<file path="config.mk">
export PLATFORM = asap7
export DESIGN_NAME = parallel_to_serial_wrapper
export DESIGN_NICKNAME = d
export VERILOG_FILES = /design/src/rtl/parallel_to_serial_wrapper.sv
export SDC_FILE = /design/constraint.sdc
export NUM_CORES = 1
export LEC_CHECK = 0
export BUFFER_PORTS_ARGS = -buffer_cell BUFx2_ASAP7_75t_R
export CORE_UTILIZATION = 30
export CORNER = TC
export DETAILED_ROUTE_END_ITERATION = 8
export SLEW_MARGIN = 15
export SYNTH_ARGS = -nofsm -noshare
export SYNTH_HDL_FRONTEND = slang
export SYNTH_SLANG_ARGS = --single-unit
</file>
<file path="constraint.sdc">
# times in ps, capacitances in fF
create_clock -name clk_i -period 600 [get_ports clk_i]
set_clock_uncertainty 15 [all_clocks]
set_input_delay 60 -clock clk_i [delete_from_list [all_inputs] [get_ports clk_i]]
set_output_delay 60 -clock clk_i [all_outputs]
set_load 5 [all_outputs]
</file>
<file path="src/rtl/parallel_to_serial_wrapper.sv">
// Serializes up to SIZE frames of WIDTH bits each, MSB first, then raises complete.
// One start request yields exactly one transfer; a new request needs load_send to fall first.
module parallel_to_serial_wrapper #(
    parameter int WIDTH = 4,
    parameter int SIZE  = 8
) (
    input  logic                    clk_i,
    input  logic                    rst_ni,
    input  logic                    enable_i,
    input  logic                    load_send_i,
    input  logic [7:0]              framesize_i,
    input  logic [WIDTH*SIZE-1:0]   parallel_i,
    output logic                    serial_o,
    output logic                    complete_o
);
    localparam int PW = WIDTH * SIZE;
    localparam int CW = $clog2(PW + 1);

    typedef enum logic [1:0] {
        IDLE,
        SEND,
        DONE
    } state_t;

    state_t          state_q;
    logic [PW-1:0]   shift_q;
    logic [CW-1:0]   cnt_q;
    logic            serial_q;
    logic            complete_q;

    logic [31:0]     frames_d;
    logic [CW-1:0]   cnt_d;
    logic [PW-1:0]   shift_d;
    logic [PW-1:0]   shift_nx;

    // The latched word is left-aligned so the first bit to send always sits in the MSB.
    always_comb begin
        frames_d = ({24'd0, framesize_i} > 32'(SIZE)) ? 32'(SIZE) : {24'd0, framesize_i};
        cnt_d    = CW'(frames_d * 32'(WIDTH));
        shift_d  = parallel_i << (32'(PW) - frames_d * 32'(WIDTH));
        shift_nx = shift_q << 1;
    end

    always_ff @(posedge clk_i or negedge rst_ni) begin
        if (!rst_ni) begin
            state_q    <= IDLE;
            shift_q    <= '0;
            cnt_q      <= '0;
            serial_q   <= 1'b1;
            complete_q <= 1'b0;
        end else begin
            case (state_q)
                IDLE: begin
                    serial_q   <= 1'b1;
                    complete_q <= 1'b0;
                    if (enable_i && load_send_i) begin
                        shift_q <= shift_d;
                        cnt_q   <= cnt_d;
                        if (cnt_d == '0) begin
                            state_q    <= DONE;
                            complete_q <= 1'b1;
                        end else begin
                            state_q  <= SEND;
                            serial_q <= shift_d[PW-1];
                        end
                    end
                end
                SEND: begin
                    // cnt_q counts bit periods still on the line, including the current one.
                    if (cnt_q <= CW'(1)) begin
                        state_q    <= DONE;
                        cnt_q      <= '0;
                        serial_q   <= 1'b1;
                        complete_q <= 1'b1;
                    end else begin
                        cnt_q    <= cnt_q - CW'(1);
                        shift_q  <= shift_nx;
                        serial_q <= shift_nx[PW-1];
                    end
                end
                DONE: begin
                    serial_q   <= 1'b1;
                    complete_q <= 1'b1;
                    if (!load_send_i) begin
                        state_q    <= IDLE;
                        complete_q <= 1'b0;
                    end
                end
                default: begin
                    state_q    <= IDLE;
                    serial_q   <= 1'b1;
                    complete_q <= 1'b0;
                end
            endcase
        end
    end

    assign serial_o   = serial_q;
    assign complete_o = complete_q;
endmodule

</file>
==> results of run 1 <==
registers in the layout, summed over array words and instances (netlist names):
| signal | flops |
|---|---|
| cnt_q | 6 |
| complete_o | 1 |
| serial_o | 1 |
| shift_q | 31 |
| state_q | 2 |
cells in the mapped netlist, drive strengths merged (4+ instances only):
| cell type | instances | share of area, % |
|---|---|---|
| AND3 | 7 | 1.2 |
| DFFASRHQN | 41 | 31 |
| OR2 | 5 | 0.88 |
| NOR2 | 9 | 1.6 |
| OA211 | 13 | 3.1 |
| AND2 | 10 | 1.8 |
| NAND2 | 22 | 3.9 |
| AO32 | 9 | 2.1 |
| INV | 36 | 3.2 |
| OA222 | 9 | 3.2 |
| AO21 | 18 | 3.2 |
| OA22 | 7 | 2.1 |
| AOI211 | 6 | 2.1 |
| OA21 | 32 | 6.6 |
| AO211 | 4 | 1.9 |
| BUF | 30 | 4.8 |
| AOI21 | 21 | 5.0 |
| OR3 | 15 | 2.7 |
| AO221 | 18 | 5.3 |
| OAI21 | 20 | 4.7 |
| AO22 | 6 | 1.6 |
how the worst min path moves through the flow:
stage | cells past startpoint | start | slack [ps] | end
after CTS | 3 | parallel_i[1] | 17 | shift_q[17]
after floorplan | 0 | rst_ni | 18 | serial_o
after detailed placement | 1 | shift_q[5] | 42 | shift_q[5]
after global placement | 1 | shift_q[4] | 42 | shift_q[4]
final | 3 | parallel_i[1] | 18 | shift_q[17]
after global routing | 3 | parallel_i[1] | 16 | shift_q[17]
logic make-up (layout without fill, tap and decap cells):
group / Yosys count / after routing
simple gates: 76 / 76
flops: 41 / 41
other cells: 1 / 41
compound gates: 178 / 178
xor+xnor: 1 / 1
buf+inv: 66 / 95
tightest hold or removal path, delay by kind of cell:
family / cells / cell delay (ps)
buf+inv: 1 / 21
compound gates: 2 / 26
per-stage QoR:
stage / hold WS (ps) / setup WS [ps] / power [W] / utilization [%] / area [um^2]
CTS: 16.55 / 211.2 / 0.0001330 / 34.71 / 56.37
finish: 17.89 / 208.2 / 0.0001327 / 34.71 / 56.37
global placement: 42.19 / 209.6 / 0.00007564 / 34.10 / 55.37
detailed placement: 42.16 / 205.5 / 0.00007556 / 34.10 / 55.37
floorplan: 18.33 / 290.2 / 0.00006472 / - / 51.22
global route: 16.34 / 197.4 / 0.0001369 / 34.71 / 56.37
power by group through the flow:
stage	logic, W	registers (W)	clock network, W
2_1_floorplan	0.0000176	0.0000471	0
3_3_place_gp	0.0000285	0.0000471	0
3_5_place_dp	0.0000284	0.0000471	0
4_1_cts	0.0000285	0.0000456	0.0000589
5_1_grt	0.0000300	0.0000455	0.0000613
6_report	0.0000287	0.0000456	0.0000584
per-layer routing:
metal,up-vias,GRT usage [%],share of wire (%)
M7,-,0,0
M6,0,0,0
M5,0,1.559,2.0
M4,26,2.027,11
M3,306,13.15,47
M2,2298,17.31,40
M1,1476,-,-
cell type report:
type | count | area [um^2] | area share, %
multi-input combinational | 255 | 29.92 | 53.08
tap | 94 | 2.741 | 4.863
inverter | 36 | 1.575 | 2.794
timing repair buffer | 51 | 3.805 | 6.751
tie | 41 | 1.793 | 3.182
clock buffer | 8 | 0.9914 | 1.759
sequential | 41 | 15.54 | 27.57
==> flow_summary.json, run 1 <==
{
  "critPathTopFamily": "simple AND/OR/NAND/NOR gates",
  "wl_m3_um": 610,
  "slowest_delay_ps": 89,
  "cts_root_buf": "BUFx4",
  "hp-class": "input pin to flop",
  "grt_max_degree": 42,
  "critPathCapture": "shift_q[28]",
  "grt_pass1_vias": 3623,
  "synth_flop_cell": "DFFASRHQNx1",
  "period_needed_ps": 391.8,
  "ant_nets": 0,
  "wl_m4_um": 141,
  "ys_seq_elements": 41,
  "synthAdderAreaFrac_pct": 0,
  "p_clk_share_pct": 44.0,
  "path_clk_slew_ps": 26,
  "power_switching_share_pct": 34.01,
  "critPathCaptureType": "flop",
  "gp_congestion": 0.5742,
  "route.vias.total": 4106,
  "dp_cells": 518,
  "cts_tree": "done",
  "antenna_cells": 0,
  "crit_buf_inv": 2,
  "drcViolationCount": 0,
  "clock_latency_ps": 58,
  "netlist_instances": 363,
  "synthToLayoutAreaGrowth_pct": 13.94,
  "total_leakage_power_nw": 43.01,
  "crit_arrival_ps": 430,
  "avgSynthCellArea_um2": 0.1363,
  "hpwl_um": 979.8,
  "yosysWarnings": 1,
  "die_h_um": 14.84,
  "rows": 47,
  "criticalPathCategory": "flop to flop",
  "slew_viol_final": 0,
  "drive_gt1_share_pct": 34.03,
  "drt-vias-per-instance": 7.806,
  "clockBufferDepth": 2,
  "final_cell_mix": "46 x BUFx2, 41 x DFFASRHQNx1, 41 x TIEHIx1, 36 x INVx1, 32 x OA21x2",
  "rrSetupSlack_ps": 208,
  "startpoint": "state_q[1]",
  "synthXorXnorAreaFrac_pct": 0.3242,
  "powerDensity_mw_per_mm2": 2354,
  "final_cells": 526,
  "grt_overflow": 0,
  "cts_setup_buffers": 0,
  "wl_per_cell_um": 2.460,
  "clock.fmax_mhz": 2553,
  "crit_slowest_cell": "DFFASRHQNx1",
  "track_usage_pct": 6.986,
  "h-tree-depth": 2,
  "synthSimpleGateAreaFrac_pct": 14.00,
  "fin_setup_tns_ps": 0,
  "setup_viol": 0,
  "hold_buffers": 0,
  "start_util_pct": 30.46,
  "crit_path_start_kind": "flop",
  "die-area_um2": 220.3,
  "die_width_um": 14.84,
  "cp_max_fo": 29,
  "synth-compound-area-share_pct": 46.15,
  "post_cts_resize_count": 0,
  "cts_sinks": 41,
  "crit_required_ps": 638,
  "yosysUniqueCellTypes": 37,
  "worst_pin_slew_ps": 190.5,
  "r2r.worst_path.cells": 6,
  "final_common_cell": "BUFx2",
  "fin_nets": 475,
  "status": "finished clean",
  "io_pins": 46,
  "cts_buffers": 5,
  "netlist_area_um2": 49.47,
  "power_frac_comb_pct": 21.6,
  "p_seq_share_pct": 34.4,
  "synthArstFlopShare_pct": 100.0,
  "period_share_pct": 65.29,
  "yosysSeqAreaShare_pct": 31.42,
  "r2r-start": "state_q[1]",
  "cap_viol_max_count": 0,
  "finalHoldViolations": 0,
  "drtIter0Drc": 177,
  "portBuffers": 45,
  "synth_comb_area_leader": "compound AO/OA/AOI/OAI gates",
  "firstDrtPassIters": 4,
  "p_int_w": 0.00008750,
  "wirelength_mm": 1.294,
  "fp.coreArea_um2": 162.4,
  "fillers": 790,
  "power.switching_w": 0.00004512,
  "maxSlewHeadroom_pct": 40.47,
  "rsz0062_at_grt": "false",
  "r2r-end": "shift_q[28]",
  "cp.depth": 6,
  "path_cells": "INVx1, NOR3x1, NOR2x1, BUFx3, OR4x1, AO32x1",
  "wl_m2_um": 516,
  "grt_pass1_wl_mm": 1.992,
  "ir_drop_uv": 631.9
}
Note: power is estimated with default switching activity, not from simulation.
==> run 2, diff against run 1 <==
ABC_AREA = 1   (was not set)
clock period = 360 ps   (was 600 ps; I/O delays follow)
==> flow_summary.json, run 2 <==
{
  "crit_required_ps": 385,
  "wl_m2_um": 482,
  "rrSetupSlack_ps": 39,
  "avgSynthCellArea_um2": 0.1239,
  "ir_drop_uv": 3192,
  "wl_m4_um": 85,
  "power_frac_comb_pct": 56.6,
  "drive_gt1_share_pct": 27.53,
  "drt-vias-per-instance": 6.417,
  "p_seq_share_pct": 33.7,
  "start_util_pct": 30.96,
  "cts_buffers": 5,
  "die_h_um": 15.03,
  "post_cts_resize_count": 0,
  "yosysUniqueCellTypes": 34,
  "criticalPathCategory": "flop to flop",
  "wirelength_mm": 1.119,
  "h-tree-depth": 2,
  "final_common_cell": "NAND2x1",
  "pre_cts_slack_ps": 24.20,
  "grt_pass1_vias": 3660,
  "r2r-end": "shift_q[17]",
  "yosysMostFrequentCell": "NAND2x1",
  "crit_arrival_ps": 346,
  "final_area_um2": 58.68,
  "synth_top_cells_by_count": "83 x NAND2x1, 41 x DFFASRHQNx1, 39 x OAI21x1",
  "ys_seq_elements": 41,
  "drtIter0Drc": 67,
  "hold_path_end": "serial_o",
  "path_clk_slew_ps": 24,
  "netlist_instances": 411,
  "drcViolationCount": 0,
  "setup_viol": 0,
  "die_width_um": 15.03,
  "final_cell_mix": "83 x NAND2x1, 48 x BUFx2, 41 x DFFASRHQNx1, 41 x TIEHIx1, 39 x OAI21x1",
  "placed_cell_area_um2": 57.78,
  "crit_path_start_kind": "flop",
  "slew_viol_final": 0,
  "wl_per_cell_um": 1.903,
  "crit_slowest_cell": "DFFASRHQNx1",
  "period_share_pct": 89.21,
  "reg.largest.list": "shift_q (31), cnt_q (6), state_q (2)",
  "path_cells": "NOR2x2, INVx2, AOI21x1, NOR2x1, BUFx3, AOI221x1, AOI22x1",
  "hpwl_um": 888.6,
  "fin_setup_tns_ps": 0,
  "die-area_um2": 225.8,
  "cts_root_buf": "BUFx4",
  "io_pins": 46,
  "rsz0062_at_grt": "false",
  "r2r-start": "state_q[0]",
  "gp_congestion": 0.5489,
  "route.vias.total": 3773,
  "synthTopCellsByArea": "DFFASRHQNx1 31%, NAND2x1 14%, OAI21x1 8.9%",
  "yosysWarnings": 1,
  "cap_viol_max_count": 0,
  "power.switching_w": 0.0003625,
  "hold_slack_ps": 2.719,
  "regMostFlops": "shift_q",
  "synthToLayoutAreaGrowth_pct": 15.26,
  "p_int_w": 0.0004780,
  "grt_max_degree": 42,
  "worst_pin_slew_ps": 190.8,
  "powerDensity_mw_per_mm2": 14320,
  "synth_top_area_share_pct": 30.53,
  "wl_m3_um": 524,
  "dp_cells": 579,
  "firstDrtPassIters": 4,
  "fp.coreArea_um2": 164.5,
  "cts_sinks": 41,
  "status": "finished clean",
  "critPathCaptureType": "flop",
  "clockBufferDepth": 2,
  "synth_area_leader_cell": "DFFASRHQNx1",
  "cts_tree": "done",
  "largest_reg_flops": 31,
  "clock.fmax_mhz": 3114,
  "synthArstFlopShare_pct": 100.0,
  "finalHoldViolations": 0,
  "grt_pass1_wl_mm": 1.825,
  "layout_setup_ws_ps": 38.85,
  "hold_path_depth": 4,
  "rows": 47,
  "p_clk_share_pct": 9.7,
  "netlist_area_um2": 50.91,
  "portBuffers": 45,
  "ant_nets": 0,
  "yosysSeqAreaShare_pct": 30.53,
  "track_usage_pct": 6.343,
  "cts_setup_buffers": 0,
  "grt_overflow": 0,
  "period_needed_ps": 321.2,
  "antenna_cells": 0,
  "final_cells": 588,
  "fin_nets": 538,
  "maxSlewHeadroom_pct": 40.39,
  "synth_flop_cell": "DFFASRHQNx1",
  "cp_max_fo": 32,
  "total_leakage_power_nw": 40.10,
  "slowest_delay_ps": 80,
  "clock_latency_ps": 58,
  "hp-class": "input pin to flop",
  "min_from": "parallel_i[31]",
  "power_switching_share_pct": 43.13,
  "r2r.worst_path.cells": 7
}
## run 2: changes by cell type in the layout (fill, tap and decap cells not counted), sizes merged, moves of 7 or more
cell   previous run  this run
NOR2              9        36
NAND2            22        84
OA222             9         0
AND2             10        28
BUF              59        67
AOI22             2        11
OA211            13         4
AO221            18         0
OA21             32        25
OR3              15         1
OAI21            20        39
AOI21            21        33
OA22              7         0
## run 2: worst max path at each step
stage,start,to,slack (ps)
after floorplan,state_q[0],shift_q[18],47
after global placement,framesize_i[5],shift_q[13],33
after detailed placement,framesize_i[5],shift_q[14],24
after CTS,state_q[0],shift_q[17],40
after global routing,state_q[0],shift_q[17],30
final,state_q[0],shift_q[17],39
## run 2: logic make-up after synthesis
| group | Yosys count | synth area share [%] |
|---|---|---|
| other | 1 | 0.08591 |
| AO/OA/AOI/OAI | 141 | 31.79 |
| buffers and inverters | 66 | 8.247 |
| flip-flops | 41 | 30.53 |
| XOR/XNOR | 1 | 0.3150 |
| AND/OR/NAND/NOR | 161 | 29.04 |
## run 2: area by class of cell
type	count	area (um^2)
clock buffer	7	0.7582
timing repair buffer	60	4.739
inverter	42	1.983
tie	41	1.793
tap	94	2.741
sequential	41	15.54
fill	833	105.8
multi-input combinational	303	31.13
## run 2: metal layers
layer / up-vias / part of all wire [%] / track usage, %
M1: 1474 / - / -
M2: 2096 / 43 / 15.30
M3: 178 / 47 / 11.97
M4: 25 / 7.6 / 1.844
M5: 0 / 2.4 / 1.900
M6: 0 / 0 / 0
M7: - / 0 / 0
## run 2: power by group through the flow
| stage | Sequential, W | Combinational (W) | Clock, W |
|---|---|---|---|
| 2_1_floorplan | 0.000279 | 0.000425 | 0 |
| 3_5_place_dp | 0.000286 | 0.000476 | 0 |
| 4_1_cts | 0.000284 | 0.000477 | 0.0000827 |
| 5_1_grt | 0.000287 | 0.000501 | 0.0000873 |
| 6_report | 0.000283 | 0.000475 | 0.0000819 |
| 3_3_place_gp | 0.000286 | 0.000472 | 0 |
## run 2: per-stage QoR
stage	utilization (%)	total power, W
3_3_place_gp	35.13	0.0007585
6_report	35.68	0.0008406
5_1_grt	35.68	0.0008755
2_1_floorplan	-	0.0007038
3_5_place_dp	35.13	0.0007626
4_1_cts	35.68	0.0008433
## run 2: repair_timing
item,CTS,global route
hold endpoints to repair,18,0
endpoints found under the setup margin,0,0
hold buffers,2,0
## run 2: worst max-delay path: cells and delay by family, from the launching register on
| family | cells | cell delay, ps |
|---|---|---|
| AO/OA/AOI/OAI | 3 | 72 |
| buffers and inverters | 2 | 72 |
| flip-flops | 1 | 80 |
| AND/OR/NAND/NOR | 2 | 54 |
==> run 3, diff against run 2 <==
CORE_ASPECT_RATIO = 0.75   (was not set)
==> flow_summary.json, run 3 (synthesis gave the netlist of run 2 again) <==
{
  "status": "finished with violations",
  "violations": "hold timing",
  "period_share_pct": 87.76,
  "hold_slack_ps": -1.966,
  "rows": 41,
  "drive_gt1_share_pct": 28.11,
  "reg.largest.list": "shift_q (31), cnt_q (6), state_q (2)",
  "drt-vias-per-instance": 6.805,
  "hpwl_um": 949,
  "finalHoldViolations": 1,
  "crit_path_start_kind": "flop",
  "wl_m2_um": 532,
  "seqCellArea_um2": 15.54,
  "slew_viol_final": 0,
  "cts_setup_buffers": 0,
  "largest_reg_flops": 31,
  "worst_pin_slew_ps": 158.8,
  "io_pins": 46,
  "cts_sinks": 41,
  "wl_m4_um": 97,
  "firstDrtPassIters": 4,
  "start_util_pct": 30.64,
  "cap_viol_max_count": 0,
  "multiInputGateArea_um2": 31.13,
  "final_area_um2": 58.61,
  "hp-class": "input pin to asynchronous set/reset pin",
  "fp.coreArea_um2": 166.2,
  "critPathTopFamily": "simple AND/OR/NAND/NOR gates",
  "crit_required_ps": 387,
  "die_h_um": 13.28,
  "wirelength_mm": 1.201,
  "h-tree-depth": 2,
  "cts_root_buf": "BUFx4",
  "cts_tree": "done",
  "crit_buf_inv": 2,
  "wl_per_cell_um": 2.071,
  "antenna_cells": 0,
  "critPathCaptureType": "flop",
  "powerDensity_mw_per_mm2": 14470,
  "clock.fmax_mhz": 3165,
  "grt_max_degree": 36,
  "die_width_um": 17.04,
  "fin_setup_tns_ps": 0,
  "crit_arrival_ps": 343,
  "grt_pass1_wl_mm": 1.882,
  "die-area_um2": 226.4,
  "post_cts_resize_count": 0,
  "wl_m3_um": 544,
  "gp_congestion": 0.5423,
  "slowest_delay_ps": 82,
  "drcViolationCount": 0,
  "drtIter0Drc": 91,
  "route.vias.total": 3947,
  "portBuffers": 45,
  "cp_common_cell": "AOI21x1",
  "total_power_w": 0.0008482,
  "fin_nets": 541,
  "synthToLayoutAreaGrowth_pct": 15.12,
  "ir_drop_uv": 3425,
  "track_usage_pct": 6.551,
  "r2r-start": "state_q[0]",
  "placed_cell_area_um2": 57.63,
  "clockBufferDepth": 2,
  "crit_slowest_cell": "DFFASRHQNx1",
  "final_cell_mix": "83 x NAND2x1, 48 x BUFx2, 41 x DFFASRHQNx1, 41 x TIEHIx1, 39 x OAI21x1",
  "startpoint": "state_q[0]",
  "rsz0062_at_grt": "false",
  "dp_cells": 570,
  "total_leakage_power_nw": 40.47,
  "path_cells": "NOR2x2, INVx2, AOI21x1, NOR2x1, BUFx3, AND2x2, AOI21x1",
  "fillers": 823,
  "period_needed_ps": 315.9,
  "cts_buffers": 5,
  "maxSlewHeadroom_pct": 50.38,
  "setup_viol": 0,
  "clock_latency_ps": 57,
  "ant_nets": 0,
  "final_cells": 580,
  "final_common_cell": "NAND2x1",
  "criticalPathCategory": "flop to flop",
  "regMostFlops": "shift_q",
  "cp_max_fo": 32,
  "grt_pass1_vias": 3565,
  "grt_overflow": 0,
  "path_clk_slew_ps": 26
}
## run 3: through the flow
stage | hold WS [ps] | util [%] | worst slack, ps
2_1_floorplan | -5.668 | - | 47.09
3_3_place_gp | 42.76 | 34.68 | 38.18
3_5_place_dp | 42.89 | 34.68 | 35.62
4_1_cts | 1.539 | 35.27 | 41.98
5_1_grt | 0.8358 | 35.27 | 30.52
6_report | -1.966 | 35.27 | 44.07
## run 3: area by class of cell
| cell class | count | area share, % |
|---|---|---|
| inverter | 42 | 3.383 |
| multi-input combinational | 303 | 53.11 |
| tie | 41 | 3.060 |
| clock inverter | 1 | 0.1244 |
| tap | 82 | 4.080 |
| sequential | 41 | 26.52 |
| clock buffer | 7 | 1.294 |
| timing repair buffer | 63 | 8.433 |
## run 3: worst register-to-register path: stages (launching register included)
cell and delay, ps:
DFFASRHQNx1 82, NOR2x2 33, INVx2 15, AOI21x1 18
NOR2x1 18, BUFx3 50, AND2x2 57, AOI21x1 13
## run 3: what timing repair did
item,4_1_cts,5_1_grt
endpoints found under the hold margin,30,0
setup endpoints to repair,0,0
hold buffers,2,0
## run 3: routing by layer
| layer | part of all wire, % | up-vias | track usage, % |
|---|---|---|---|
| M2 | 44 | 2213 | 17.20 |
| M7 | 0 | - | 0 |
| M5 | 2.2 | 0 | 1.316 |
| M3 | 45 | 219 | 11.87 |
| M4 | 8.1 | 34 | 1.840 |
| M6 | 0 | 0 | 0 |
| M1 | - | 1481 | - |
## run 3: power breakdown
part / leakage (nW) / total (W) / internal (W) / switching [W]
logic: 32.1 / 0.000480 / 0.000207 / 0.000272
clock network: 0.981 / 0.0000857 / 0.0000383 / 0.0000474
registers: 7.40 / 0.000283 / 0.000234 / 0.0000492
## run 3: path summary, 6_finish.rpt
| path | to | slack [ps] | cells past startpoint |
|---|---|---|---|
| setup reg to reg | shift_q[21] | 44 | 7 |
| setup / recovery | shift_q[21] | 44 | 7 |
| hold reg to reg | shift_q[2] | 42 | 1 |
| min in group clk_i | serial_o | 1 | 4 |
| hold / removal | shift_q[26] | -2 | 2 |
| max in group asynchronous | shift_q[5] | 251 | 3 |
